--- src/rtl/conv_scheduler.sv ---
// Convolution sequencer: streams every filter coefficient index once, then sweeps the filter
// centre over all valid positions and issues the pixel coordinates of each window.
module conv_scheduler (
  input  logic        clk_i,
  input  logic        rst_i,
  input  logic        start_i,
  input  logic [7:0]  img_w_i,
  input  logic [7:0]  img_h_i,
  input  logic [7:0]  img_d_i,
  input  logic [2:0]  filter_dim_i,
  input  logic        filter_blocked_i,
  input  logic        issue_blocked_i,
  output logic        filter_valid_o,
  output logic [12:0] filter_issue_counter_o,
  output logic        issue_valid_o,
  output logic [7:0]  issue_x_o,
  output logic [7:0]  issue_y_o,
  output logic [7:0]  issue_z_o,
  output logic [7:0]  center_x_o,
  output logic [7:0]  center_y_o,
  output logic        busy_o,
  output logic        done_o,
  output logic        error_o
);

  typedef enum logic [1:0] {StIdle, StFilter, StScan, StDone} state_e;

  state_e      state_q, state_d;
  logic [2:0]  dim_q, dim_d;
  logic [7:0]  w_q, w_d, h_q, h_d, d_q, d_d;
  logic [12:0] n_q, n_d, cnt_q, cnt_d;
  logic [7:0]  cx_q, cx_d, cy_q, cy_d, z_q, z_d;
  logic [2:0]  i_q, i_d, j_q, j_d;
  logic        err_q, err_d;

  logic        cfg_ok;
  logic [5:0]  dim_sq;
  logic [13:0] n_full;
  logic [7:0]  r8, cx_last, cy_last;
  logic        i_last, j_last, z_last;

  assign cfg_ok = filter_dim_i[0] && (img_d_i != 8'd0) && (img_d_i <= 8'd128) &&
                  (img_w_i >= {5'd0, filter_dim_i}) && (img_h_i >= {5'd0, filter_dim_i});
  assign dim_sq = {3'd0, filter_dim_i} * {3'd0, filter_dim_i};
  assign n_full = {8'd0, dim_sq} * {6'd0, img_d_i};

  assign r8      = {6'd0, dim_q[2:1]};
  assign cx_last = w_q - r8 - 8'd1;
  assign cy_last = h_q - r8 - 8'd1;
  assign i_last  = (i_q == dim_q - 3'd1);
  assign j_last  = (j_q == dim_q - 3'd1);
  assign z_last  = (z_q == d_q - 8'd1);

  always_comb begin
    state_d = state_q;
    dim_d   = dim_q;
    w_d     = w_q;
    h_d     = h_q;
    d_d     = d_q;
    n_d     = n_q;
    cnt_d   = cnt_q;
    cx_d    = cx_q;
    cy_d    = cy_q;
    z_d     = z_q;
    i_d     = i_q;
    j_d     = j_q;
    err_d   = err_q;
    unique case (state_q)
      StIdle: begin
        if (start_i) begin
          err_d = !cfg_ok;
          if (cfg_ok) begin
            dim_d   = filter_dim_i;
            w_d     = img_w_i;
            h_d     = img_h_i;
            d_d     = img_d_i;
            n_d     = n_full[12:0];
            cnt_d   = 13'd0;
            cx_d    = 8'd0;
            cy_d    = 8'd0;
            state_d = StFilter;
          end else begin
            state_d = StDone;
          end
        end
      end
      StFilter: begin
        if (!filter_blocked_i) begin
          if (cnt_q == n_q - 13'd1) begin
            cnt_d   = 13'd0;
            cx_d    = r8;
            cy_d    = r8;
            i_d     = 3'd0;
            j_d     = 3'd0;
            z_d     = 8'd0;
            state_d = StScan;
          end else begin
            cnt_d = cnt_q + 13'd1;
          end
        end
      end
      StScan: begin
        if (!issue_blocked_i) begin
          i_d = i_q + 3'd1;
          if (i_last) begin
            i_d = 3'd0;
            j_d = j_q + 3'd1;
            if (j_last) begin
              j_d = 3'd0;
              z_d = z_q + 8'd1;
              if (z_last) begin
                // Window complete: step to the next centre with no bubble cycle.
                z_d = 8'd0;
                if (cx_q == cx_last) begin
                  cx_d = r8;
                  if (cy_q == cy_last) state_d = StDone;
                  else                 cy_d    = cy_q + 8'd1;
                end else begin
                  cx_d = cx_q + 8'd1;
                end
              end
            end
          end
        end
      end
      StDone:  state_d = StIdle;
      default: state_d = StIdle;
    endcase
  end

  always_ff @(posedge clk_i or posedge rst_i) begin
    if (rst_i) begin
      state_q <= StIdle;
      dim_q   <= 3'd0;
      w_q     <= 8'd0;
      h_q     <= 8'd0;
      d_q     <= 8'd0;
      n_q     <= 13'd0;
      cnt_q   <= 13'd0;
      cx_q    <= 8'd0;
      cy_q    <= 8'd0;
      z_q     <= 8'd0;
      i_q     <= 3'd0;
      j_q     <= 3'd0;
      err_q   <= 1'b0;
    end else begin
      state_q <= state_d;
      dim_q   <= dim_d;
      w_q     <= w_d;
      h_q     <= h_d;
      d_q     <= d_d;
      n_q     <= n_d;
      cnt_q   <= cnt_d;
      cx_q    <= cx_d;
      cy_q    <= cy_d;
      z_q     <= z_d;
      i_q     <= i_d;
      j_q     <= j_d;
      err_q   <= err_d;
    end
  end

  always_comb begin
    filter_valid_o         = (state_q == StFilter);
    filter_issue_counter_o = cnt_q;
    issue_valid_o          = (state_q == StScan);
    issue_x_o              = 8'd0;
    issue_y_o              = 8'd0;
    issue_z_o              = 8'd0;
    // Coordinates are forced to zero outside SCAN so no stale window value leaks out.
    if (issue_valid_o) begin
      issue_x_o = cx_q - r8 + {5'd0, i_q};
      issue_y_o = cy_q - r8 + {5'd0, j_q};
      issue_z_o = z_q;
    end
    center_x_o = cx_q;
    center_y_o = cy_q;
    busy_o     = (state_q == StFilter) || (state_q == StScan);
    done_o     = (state_q == StDone);
    error_o    = err_q;
  end

endmodule

--- config.mk ---
export PLATFORM = ihp-sg13g2
export DESIGN_NAME = conv_scheduler
export DESIGN_NICKNAME = d
export VERILOG_FILES = /design/src/rtl/conv_scheduler.sv
export SDC_FILE = /design/constraint.sdc
export NUM_CORES = 1
export LEC_CHECK = 0
export ABC_CLOCK_PERIOD_IN_PS = 2850
export BUFFER_PORTS_ARGS = -buffer_cell sg13g2_buf_2
export CORE_MARGIN = 22
export CORE_UTILIZATION = 45
export CTS_CLUSTER_DIAMETER = 50
export CTS_CLUSTER_SIZE = 6
export DETAILED_ROUTE_END_ITERATION = 6
export HOLD_SLACK_MARGIN = 0.1
export PLACE_DENSITY = 0.74
export RECOVER_POWER = 50
export SYNTH_ARGS = -nofsm -noshare
export SYNTH_HDL_FRONTEND = slang
export SYNTH_SLANG_ARGS = --single-unit
--- constraint.sdc ---
create_clock -name clk_i -period 2.85 [get_ports clk_i]
set_input_delay 0.7125 -clock clk_i [delete_from_list [all_inputs] [get_ports clk_i]]
set_output_delay 0.7125 -clock clk_i [all_outputs]
set_load 0.05 [all_outputs]
# --- After elaboration in Yosys (flattened, before gate mapping) ---
# Cells that the tools add are included.
op_classes:
  n_addsub: 17
  n_mul: 2
  order_cmp: 3
  eq_ne: 20
  n_mux: 52
  reduce_logical: 20
ops:
  columns: ["operator", "count"]
  rows:
  - ["2-to-1 mux 8 bit", 24]
  - ["2-to-1 mux 13 bit", 4]
  - ["one-hot mux 8 bit (3 select lines)", 2]
  - ["subtractor 8 x 2 -> 8 bit", 4]
  - ["one-hot mux 13 bit (2 select lines)", 1]
  - ["adder 8 x 1 -> 8 bit, second input constant", 3]
  - ["== test 8 bit", 3]
  - ["subtractor 8 x 1 -> 8 bit, second input constant", 3]
  - ["2-to-1 mux 3 bit", 7]
  - ["2-to-1 mux 2 bit", 10]
  - ["AND reduction 9 bit", 2]
  - ["adder 8 x 3 -> 8 bit", 2]
  - ["greater-or-equal comparator 8 x 3 -> 1 bit", 2]
  - ["one-hot mux 8 bit (2 select lines)", 1]
  - ["adder 13 x 1 -> 13 bit, second input constant", 1]
  - ["== test 13 bit", 1]
  - ["multiplier 6 x 8 -> 13 bit", 1]
  - ["subtractor 13 x 1 -> 13 bit, second input constant", 1]
  - ["!= test 2 x 1 -> 1 bit, second input constant", 6]
  - ["one-hot mux 3 bit (2 select lines)", 2]
  - ["AND reduction 11 bit", 1]
  - ["!= test 2 bit, second input constant", 5]
  - ["less-or-equal comparator 8 bit, second input constant", 1]
  - ["one-hot mux 2 bit (4 select lines)", 1]
  - ["other kinds (18)", 26]
word_totals:
  reg_bits: 86
  input_bits: 32
  out_inout_bits: 58
  word_cells: 127

# --- Longest topological paths before layout ---
# Gate-level depths: netlist (run 1).
logic_depth:
  word_depth: 10
  depth_mapped: 17
  depth_no_buf: 12

# --- Least setup slack after synthesis (run 1) ---
# OpenSTA, ideal clock, no wires.
synth_path:
  path_type: "input-to-reg"
  from: "in img_d_i[1]"
  to: "reg cnt_q[12] (netlist: filter_issue_counter_o[12])"
  setup_ns: 0.122
  arrival_time_ns: 2.569
  required_time_ns: 2.728
  slack_ns: 0.159
  stages: 15
  n_path_buf: 3
  path_cell_list: "buf_4 -> or4_1 -> nor4_1 -> xnor2_1 -> nand4_1 -> nand3b_1 -> a21oi_1 -> and2_1 -> buf_2 -> and4_1 -> buf_2 -> and4_1 -> nand3_1 -> xor2_1 -> nor2_1"
synth_between:
  elab_chain_cells: 7
  elab_cells_between_ends: 8
  classes_between: "1 x order compare; 1 x eq/ne; 6 x reduce/logical"
synth_lines:
  columns: ["element", "line_no", "rtl"]
  rows:
  - ["from (decl)", "9", "input logic [7:0] img_d_i,"]
  - ["branches (longest 2 deep; another with less-or-equal comparator 8 bit)", null, null]
  - ["logical AND 1 bit (*) (2 in series)", "42", "assign cfg_ok = filter_dim_i[0] && (img_d_i != 8'd0) && (img_d_i <= 8'd128) &&"]
  - ["logical AND 1 bit (*)", "43", "(img_w_i >= {5'd0, filter_dim_i}) && (img_h_i >= {5'd0, filter_dim_i});"]
  - ["!= test 2 bit (no source line) (*)", null, null]
  - ["AND reduction 4 bit (no source line) (*)", null, null]
  - ["to (signal assigned)", "153", "cnt_q <= cnt_d;"]
  - ["to (decl)", "31", "logic [12:0] n_q, n_d, cnt_q, cnt_d;"]
# Mark *: on every way between the ends.
# A chain may end at the register's enable or synchronous reset.

# --- Worst setup path in the final report (run 1) ---
layout_path:
  from: "reg cx_q[1] (netlist: center_x_o[1])"
  to: "out issue_x_o[6]"
layout_between:
  elab_chain_cells: 3
layout_lines:
  columns: ["element", "line_no", "rtl"]
  rows:
  - ["from (decl)", "32", "logic [7:0] cx_q, cx_d, cy_q, cy_d, z_q, z_d;"]
  - ["from (signal assigned)", "140", "cx_q <= 8'd0;"]
  - ["from (signal assigned)", "154", "cx_q <= cx_d;"]
  - ["subtractor 8 x 2 -> 8 bit", "172", "issue_x_o = cx_q - r8 + {5'd0, i_q};"]
  - ["adder 8 x 3 -> 8 bit", "172", null]
  - ["2-to-1 mux 8 bit", "171", "if (issue_valid_o) begin"]
  - ["to (decl)", "16", "output logic [7:0] issue_x_o,"]
# Every way passes these cells.

==> out/results.txt, run 1 <==
TritonCTS Sinks: 86
largest net degree at the start of global routing: 17
FF+latch count, synth: 86
Fin. Hold Viols: 0
DR pass1 iterations: 5
routability cong.: 0.5158
CP required: 2140 ps
initial antenna violation count: 0
Layout Skew: 12.86 ps
WP data arrival: 1970 ps
Mapped Cells: 944
period utilization: 94.27%
area delta synth->final: 12.68%
n_taps: 0
DR iter-0 viols: 453
htree depth: 4
R2R setup slack: 420 ps
Ys Warns: 1
wire length of the first global-routing pass: 40.49 mm
GR Layer Usage Metal4: 0.1868%
proportion of layout cells with a drive suffix above 1: 10.92%
number of max-cap violations: 0
DRC viols: 0
row count: 44
Final #Nets: 1,095
Avg Cell Area, Syn: 13.68 sq um
ANT nets after route: 0
count leader, synth: nor2_1
Top Usage Layer GRT: Metal2
grt total ovfl: 0
number of global-route vias before repair: 6,272
Max VDD drop: 0.007281 V
# hold bufs at CTS: 0
width of the die: 213.4 um
failing checks: max-fanout violations
P per Cell Area: 490.2 mW/mm^2
top-area cell type share of the netlist area: 32.61%
Hold Path Class: reg -> reg
Rel. slew slack: 85.79%
CTS clk-pin slew, worst paths: 30 ps
RSZ-0062 raised after global routing: yes
CTS tree: done
Setup CP Type: reg -> out
Final TNS setup: 0 ps
min cycle time layout: 2687 ps
Setup violations, final: 0
Chip Height: 213.4 um
Slew @ Worst Pin: 356.4 ps
I/O Pins: 90
Clk Latency, worst-skew pair: 300 ps
detailed-route wire length: 26.09 mm
Detail Placement HPWL: 21.02 mm
Mapped Nets: 976
overall global routing resource usage: 7.597%
# diodes: 0
Post-synth top cells: nor2_1, o21ai_1, dfrbpq_1
starting density of the core: 45.97%
DR WL/cell: 24.36 um
Static Leak: 0.9237 uW
Critical Path End Type: output pin
Metal2 Usage GRT: 19.88%
post-synthesis sequential area ratio: 32.61%
max-fanout violation count: 1
top cell type by total area after synthesis: dfrbpq_1
fillcell total: 1,645
number of buffers created by CTS: 17
final cell count without fillers: 1,071
Clock Tree Buf Depth: 2
placed cell count: 1,031
CTS root buf: buf_8
post-synthesis cell type count: 38
vias per cell: 6.167
main flop type after synthesis: dfrbpq_1
Max FO, Critical Path: 7
via count: 6,605
Achievable Freq: 372.2 MHz
Metal3 Use GR: 11.33%
die area: 0.04555 sq mm
mapped cell area: 0.01292 sq mm
status: finished, violations left
port bufs: 89
crit path launch type: flop
top cells by area, synth: dfrbpq_1, xnor2_1, mux2_1
final slew viol count: 0
core area: 0.02810 sq mm
[cells by family after synthesis]
logic type / Yosys count / synth area share, %
AOI/OAI and AO/OA: 194 / 14.76
xor gates and xnor gates: 99 / 11.12
buffers and inverters: 131 / 8.076
DFF: 86 / 32.61
muxes: 49 / 6.925
and+or+nand+nor: 385 / 26.50
[flip-flops by register name (all words and copies together), names as in the netlist]
register	count
error_o	1
state_q	2
filter_issue_counter_o	13
w_q	8
j_q	3
center_x_o	8
d_q	8
n_q	13
i_q	3
dim_q	3
z_q	8
h_q	8
center_y_o	8
[cell type report]
| class | instances | area [sq um] | share of cell area [%] |
|---|---|---|---|
| Inverter | 40 | 223.2 | 1.533 |
| Timing Repair Buffer | 191 | 1597 | 10.97 |
| Clock inverter | 10 | 54.43 | 0.3739 |
| Multi-Input combinational cell | 727 | 7715 | 53.00 |
| Clock buffer | 17 | 749.3 | 5.148 |
| Sequential cell | 86 | 4218 | 28.98 |
[per-layer routing]
| layer | vias to the layer above | wire length, um | part of all wire [%] |
|---|---|---|---|
| Metal5 | - | 17 | 0.065 |
| Metal2 | 2911 | 14110 | 54 |
| Metal3 | 178 | 10930 | 42 |
| Metal1 | 3514 | - | - |
| Metal4 | 2 | 1026 | 3.9 |
[where the power goes]
part	internal [uW]	switching [uW]	total [uW]
logic	1370	1980	3350
registers	2220	331	2550
clock network	850	386	1240
total	4440	2700	7140
[path summary, 6_finish.rpt]
path / startpoint / end / depth (start not counted)
max in group asynchronous: rst_i / z_q[5] / 5
min in group asynchronous: rst_i / h_q[4] / 2
hold / removal: error_o / error_o / 2
hold reg to reg: error_o / error_o / 2
setup / recovery: center_x_o[1] / issue_x_o[6] / 12
setup reg to reg: n_q[0] / center_y_o[3] / 13
[worst max-delay path, cell delays in order (launching register included)]
cell      delay, ps
dfrbpq_2        230
xnor2_1         150
xnor2_1         150
o21ai_1         140
nand2_2         110
buf_1           100
a22oi_1         100
nor2_2           80
o21ai_1          90
mux2_1          200
xnor2_1          90
nor2_1           80
buf_4           150
[cells in the final DEF (no fill, tap or decap), drive strengths merged]
| master | Yosys | routed |
|---|---|---|
| a21o | 14 | 14 |
| nand3b | 7 | 7 |
| a21oi | 63 | 63 |
| nor2 | 97 | 97 |
| and3 | 5 | 5 |
| nor2b | 33 | 33 |
| or3 | 6 | 6 |
| buf | 91 | 208 |
| xor2 | 28 | 28 |
| o21ai | 87 | 87 |
| and2 | 24 | 24 |
| or4 | 10 | 10 |
| or2 | 9 | 9 |
| dfrbpq | 86 | 86 |
| nand3 | 28 | 28 |
| a221oi | 11 | 11 |
| inv | 40 | 50 |
| and4 | 4 | 4 |
| nand2 | 75 | 75 |
| nor4 | 16 | 16 |
| nor3 | 31 | 31 |
| a22oi | 19 | 19 |
| mux2 | 49 | 49 |
| nand2b | 27 | 27 |
| xnor2 | 71 | 71 |
| nand4 | 13 | 13 |
[timing repair]
action,4_1_cts,5_1_grt
endpoints found under the setup margin,2,6
setup buffers,2,11
gates resized for setup,0,21
pin swaps,2,9
[through the flow]
stage	instance area, sq um	hold WS [ps]	setup WS (ps)	total power [uW]	util (%)
floorplan	12920	294.3	158.6	5090	-
global placement	13600	318.0	201.5	5664	48.38
detailed placement	13600	313.9	103.5	5750	48.38
CTS	14410	322.7	16.11	7025	51.29
global route	14560	332.0	-37.27	7557	51.80
finish	14560	308.0	163.2	7135	51.80
(Power assumes the default switching activity.)
==> run 2: changes to the inputs <==
Settings changed: CTS_BUF_LIST set to sg13g2_buf_8.
==> run 2 against run 1 <==
Effect of this change:
- the flow still finishes with violations (max-fanout violations)
- non-clock buffer count down 8
- clock skew is 4.8 ps higher
- worst setup slack improved by 39 ps
- register-to-register slack hardly changed
- combinational power down 2%
- critical path depth grew 1
- worst hold slack gained 7.4 ps
- flip-flop and latch count unchanged
- global-route usage hardly changed
- via count decreased by 0.89%
- largest cell class unchanged
- highest routed layer unchanged
==> out/results.txt, run 2 (same netlist as run 1, synthesis figures left out) <==
placed cell count: 1,031
detailed-route wire length: 25.72 mm
min cycle time layout: 2648 ps
WP data arrival: 1940 ps
die area: 0.04555 sq mm
Slew @ Worst Pin: 354.8 ps
DR WL/cell: 24.20 um
Pwr Total: 6573 uW
# hold bufs at CTS: 0
port bufs: 89
max-fanout violation count: 1
grt total ovfl: 0
commonest non-fill, non-tap cell in the layout: buf_1
starting density of the core: 45.97%
core area: 0.02810 sq mm
wire length of the first global-routing pass: 40.30 mm
CP required: 2140 ps
Slowest-stage cell, CP: dfrbpq_2
DR iter-0 viols: 412
DRC viols: 0
period utilization: 92.92%
Metal2 Wirelength: 13.87 mm
Hold Path Class: reg -> reg
CTS root buf: buf_8
Max VDD drop: 0.006122 V
number of global-route vias before repair: 6,280
TritonCTS Sinks: 86
RSZ-0062 raised after global routing: yes
family with the most delay on the worst path: compound AO/OA/AOI/OAI gates
I/O Pins: 90
max incr delay on CP: 230 ps
n_taps: 0
CTS tree: done
Layout Skew: 17.69 ps
Achievable Freq: 377.6 MHz
overall global routing resource usage: 7.559%
Fin. Hold Viols: 0
DR pass1 iterations: 5
fillcell total: 1,685
Clk Latency, worst-skew pair: 240 ps
Final TNS setup: 0 ps
CP bufs+invs: 1
CP Cell Sequence: xnor2_1 > xor2_1 > o21ai_1 > nand2_1 > o21ai_1 > nand2_2 > a21oi_1 > o21ai_1 > nand2_2 > o21ai_1 > xnor2_1 > nor2_1 > buf_4
CTS clk-pin slew, worst paths: 30 ps
proportion of layout cells with a drive suffix above 1: 10.72%
Chip Height: 213.4 um
status: finished, violations left
Metal3 wire len: 10.95 mm
via count: 6,546
final cell count without fillers: 1,063
# diodes: 0
area delta synth->final: 9.214%
htree depth: 4
Critical Path End Type: output pin
Detail Placement HPWL: 21.02 mm
failing checks: max-fanout violations
number of max-cap violations: 0
row count: 44
ANT nets after route: 0
Setup CP Type: reg -> out
Rel. slew slack: 85.85%
routability cong.: 0.5158
number of buffers created by CTS: 17
Clock Tree Buf Depth: 2
crit path launch type: flop
Final #Nets: 1,087
routed wl Metal4: 883 um
width of the die: 213.4 um
largest net degree at the start of global routing: 17
Setup violations, final: 0
final slew viol count: 0
P per Cell Area: 465.9 mW/mm^2
initial antenna violation count: 0
Max FO, Critical Path: 8
most frequent cells in the layout: buf_1, nor2_1, o21ai_1, dfrbpq_1, nand2_1
vias per cell: 6.158
Static Leak: 0.9372 uW
Worst path most repeated cell: o21ai_1
-- run 2: cell types whose count changed in the layout (fill, tap and decap cells not counted), sizes merged --
cell and delta:
buf -8
-- run 2: where the power goes --
group / switching [uW] / internal (uW)
Clock: 317 / 445
Sequential: 329 / 2220
Combinational: 1950 / 1320
-- run 2: path summary, 6_finish.rpt --
check | from | endpoint | slack, ps | depth (start not counted)
setup reg to reg | n_q[0] | center_y_o[3] | 410 | 13
hold / removal | error_o | error_o | 320 | 2
max in group asynchronous | rst_i | w_q[5] | 1320 | 5
setup / recovery | center_y_o[1] | issue_y_o[7] | 200 | 13
min in group asynchronous | rst_i | h_q[4] | 760 | 2
hold reg to reg | error_o | error_o | 320 | 2
-- run 2: what timing repair did --
action | in CTS | in global routing
endpoints found under the hold margin | 0 | 0
setup buffers | 0 | 5
resized for setup | 0 | 14
endpoints found under the setup margin | 0 | 5
-- run 2: worst reg2reg max path, stage delays in order, from the launching register on --
cell      delay [ps]
dfrbpq_1         240
nor4_2           250
nand4_1          180
buf_1            140
nor4_2           150
and4_1           190
a221oi_1          50
nor4_2           170
a21o_2           210
nand4_1          150
or2_1            230
nor3_1           200
xnor2_1          130
nor2_1            40
-- run 2: per-layer routing --
metal / up-vias / part of all wire, % / global-route usage [%]
Metal5: - / 0.039 / 0
Metal4: 2 / 3.4 / 0.1868
Metal1: 3493 / - / -
Metal2: 2901 / 54 / 19.35
Metal3: 150 / 43 / 11.60
-- run 2: layout make-up --
type	instances	area (sq um)	share of cell area [%]
clock buffers	17	401.0	2.842
clock inverters	10	54.43	0.3858
inverters	40	223.2	1.582
multi-input cells	727	7688	54.49
flip-flops and latches	86	4218	29.90
repair buffers	183	1524	10.80
-- run 2: stage by stage --
stage	area [sq um]	setup slack, ps	utilization [%]	hold WS, ps
detailed placement	13600	103.5	48.38	313.9
floorplan	12920	158.6	-	294.3
CTS	14050	50.54	50.00	323.1
finish	14110	201.9	50.21	315.4
global placement	13600	201.5	48.38	318.0
global route	14110	-31.24	50.21	333.1
==> run 3: changes to the inputs <==
Settings changed: ABC_AREA set to 1, PLACE_DENSITY 0.74 to 0.75.
==> run 3 against run 2 <==
Effect of this change:
- the run still ends with max-fanout violations unresolved
- clock power is essentially flat
- worst setup slack worse by 11 ps
- synthesized area down 6.8%
- critical path depth is 2 higher
- first-iteration DRC count shrank 12%
- wire length fell by 7.2%
- die area down 5.4%
- critical path type unchanged
- largest cell class unchanged
==> out/results.txt, run 3 <==
status: finished, violations left
failing checks: max-fanout violations
Mapped Nets: 979
number of buffers created by CTS: 17
area taken by multi-input logic gates: 0.006791 sq mm
post-route cell area: 0.01339 sq mm
top-area cell type share of the netlist area: 34.99%
routability cong.: 0.5064
Max FO, Critical Path: 5
overall global routing resource usage: 7.449%
max-fanout violation count: 1
logic gate share of total power: 50.4%
post-synthesis sequential area ratio: 34.99%
Clock power frac: 11.4%
Detail Placement HPWL: 19.99 mm
Max VDD drop: 0.005913 V
DR iter-0 viols: 362
via count: 6,296
mapped cell area: 0.01204 sq mm
Setup CP Type: reg -> out
wire length of the first global-routing pass: 37.53 mm
# hold bufs at CTS: 0
CTS tree: done
Chip Height: 207.6 um
I/O Pins: 90
min cycle time layout: 2659 ps
WP data arrival: 1950 ps
crit path launch type: flop
post-synthesis cell type count: 33
Slowest-stage cell, CP: dfrbpq_2
ANT nets after route: 0
family with the most delay on the worst path: simple AND/OR/NAND/NOR gates
Mapped Cells: 947
number of global-route vias before repair: 6,112
n_taps: 0
Avg Cell Area, Syn: 12.72 sq um
DRC viols: 0
CTS clk-pin slew, worst paths: 30 ps
Layout Skew: 3.577 ps
Worst path most repeated cell: xnor2_1
Critical Path End Type: output pin
switching pwr: 2693 uW
top cell type by total area after synthesis: dfrbpq_1
htree depth: 4
largest net degree at the start of global routing: 17
Switching Fraction: 40.21%
P per Cell Area: 500.0 mW/mm^2
number of max-cap violations: 0
die area: 0.04309 sq mm
Achievable Freq: 376.1 MHz
Final #Nets: 1,105
row count: 43
TritonCTS Sinks: 86
Post-synth top cells: nor2_1, inv_1, nand2_1
core area: 0.02653 sq mm
period utilization: 93.30%
Rel. slew slack: 89.01%
final slew viol count: 0
Slew @ Worst Pin: 275.6 ps
width of the die: 207.6 um
commonest non-fill, non-tap cell in the layout: inv_1
DR pass1 iterations: 5
port bufs: 89
Final TNS setup: 0 ps
Static Leak: 0.8686 uW
# diodes: 0
DR WL/cell: 22.08 um
grt total ovfl: 0
CTS root buf: buf_8
Ys Warns: 1
placed cell areas: 0.01286 sq mm
Hold Path Class: reg -> reg
CP Cell Sequence: xnor2_1 > xnor2_1 > xnor2_1 > and2_1 > nor2_1 > nor2_1 > a21oi_1 > inv_1 > nand2_2 > nor4_2 > buf_1 > a21oi_1 > o21ai_1 > a21oi_2 > buf_8
Clk Latency, worst-skew pair: 230 ps
main flop type after synthesis: dfrbpq_1
FF/Latch Area: 0.004217 sq mm
top cells by area, synth: dfrbpq_1, xnor2_1, nor2_1
Reg power frac: 38.2%
Clock Tree Buf Depth: 2
FF+latch count, synth: 86
RSZ-0062 raised after global routing: yes
area delta synth->final: 11.22%
CP bufs+invs: 3
detailed-route wire length: 23.87 mm
vias per cell: 5.824
Fin. Hold Viols: 0
CP required: 2140 ps
most frequent cells in the layout: inv_1, nor2_1, nand2_1, xnor2_1, dfrbpq_1
Pwr Total: 6697 uW
Internal: 4003 uW
fillcell total: 1,641
Setup violations, final: 0
starting density of the core: 45.40%
max incr delay on CP: 220 ps
initial antenna violation count: 0
count leader, synth: nor2_1
proportion of layout cells with a drive suffix above 1: 11.01%
-- run 3: final timing paths --
path | start | end | slack [ps] | cells after the start
max in group asynchronous | rst_i | filter_issue_counter_o[6] | 1450 | 4
min in group asynchronous | rst_i | z_q[0] | 970 | 3
worst max register to register | n_q[1] | z_q[7] | 340 | 19
worst max-delay path | dim_q[2] | issue_x_o[7] | 190 | 15
worst min register to register | error_o | error_o | 290 | 2
worst min-delay path | error_o | error_o | 290 | 2
-- run 3: final cells by class --
type	count	share of cell area, %
Multi-Input combinational cell	693	50.70
Sequential cell	86	31.48
Clock buffer	17	2.994
Inverter	130	5.378
Timing Repair Buffer	145	9.035
Clock inverter	10	0.4064
-- run 3: logic make-up (layout without fill, tap and decap cells) --
group                     Yosys count  in the layout  synth area share (%)
AOI/OAI and AO/OA                 168            168                 13.23
xor gates and xnor gates          125            125                 15.07
buffers and inverters             168            302                 8.845
DFF                                86             86                 34.99
muxes                               6              6                0.9041
and+or+nand+nor                   394            394                 26.97
-- run 3: repair_timing --
item / 4_1_cts / 5_1_grt
gates resized for setup: 0 / 11
hold endpoints to repair: 0 / 0
setup endpoints to repair: 0 / 14
setup buffers: 0 / 8
-- run 3: power groups by stage --
stage	logic (uW)	clock network, uW	registers [uW]
floorplan	2510	0	2620
global placement	3190	0	2570
detailed placement	3250	0	2580
CTS	3270	773	2560
global route	3730	818	2610
finish	3370	761	2560
-- run 3: layer usage --
| metal | wire [um] | up-vias | part of all wire [%] | GRT usage, % |
|---|---|---|---|---|
| Metal3 | 10110 | 144 | 42 | 11.50 |
| Metal4 | 806 | 2 | 3.4 | 0.05218 |
| Metal5 | 13 | - | 0.054 | 0 |
| Metal2 | 12940 | 2779 | 54 | 19.12 |
| Metal1 | - | 3371 | - | - |
-- run 3: worst reg2reg max path: stages, from the launching register on --
cell and delay [ps]:
dfrbpq_1 200, nor2_2 90, nand3_1 150, nor2_2 110, nand3_1 150, nor2_2 110
nand2b_2 80, xnor2_1 110, xnor2_1 110, nand4_1 100, nor2_1 80, nand3_1 90
buf_4 100, a21oi_2 80, nand2_1 90, nor2b_2 130, nand2_1 180, buf_1 200
a21oi_1 130, o21ai_1 90
-- run 3: through the flow --
step | util, % | instances | hold slack [ps] | worst slack, ps
floorplan | - | 947 | 267.6 | 111.2
CTS | 50.19 | 1073 | 292.9 | 62.48
global route | 50.49 | 1081 | 317.9 | -35.50
finish | 50.49 | 1081 | 293.8 | 190.9
global placement | 48.47 | 1046 | 277.7 | 215.3
detailed placement | 48.47 | 1046 | 283.2 | 55.30
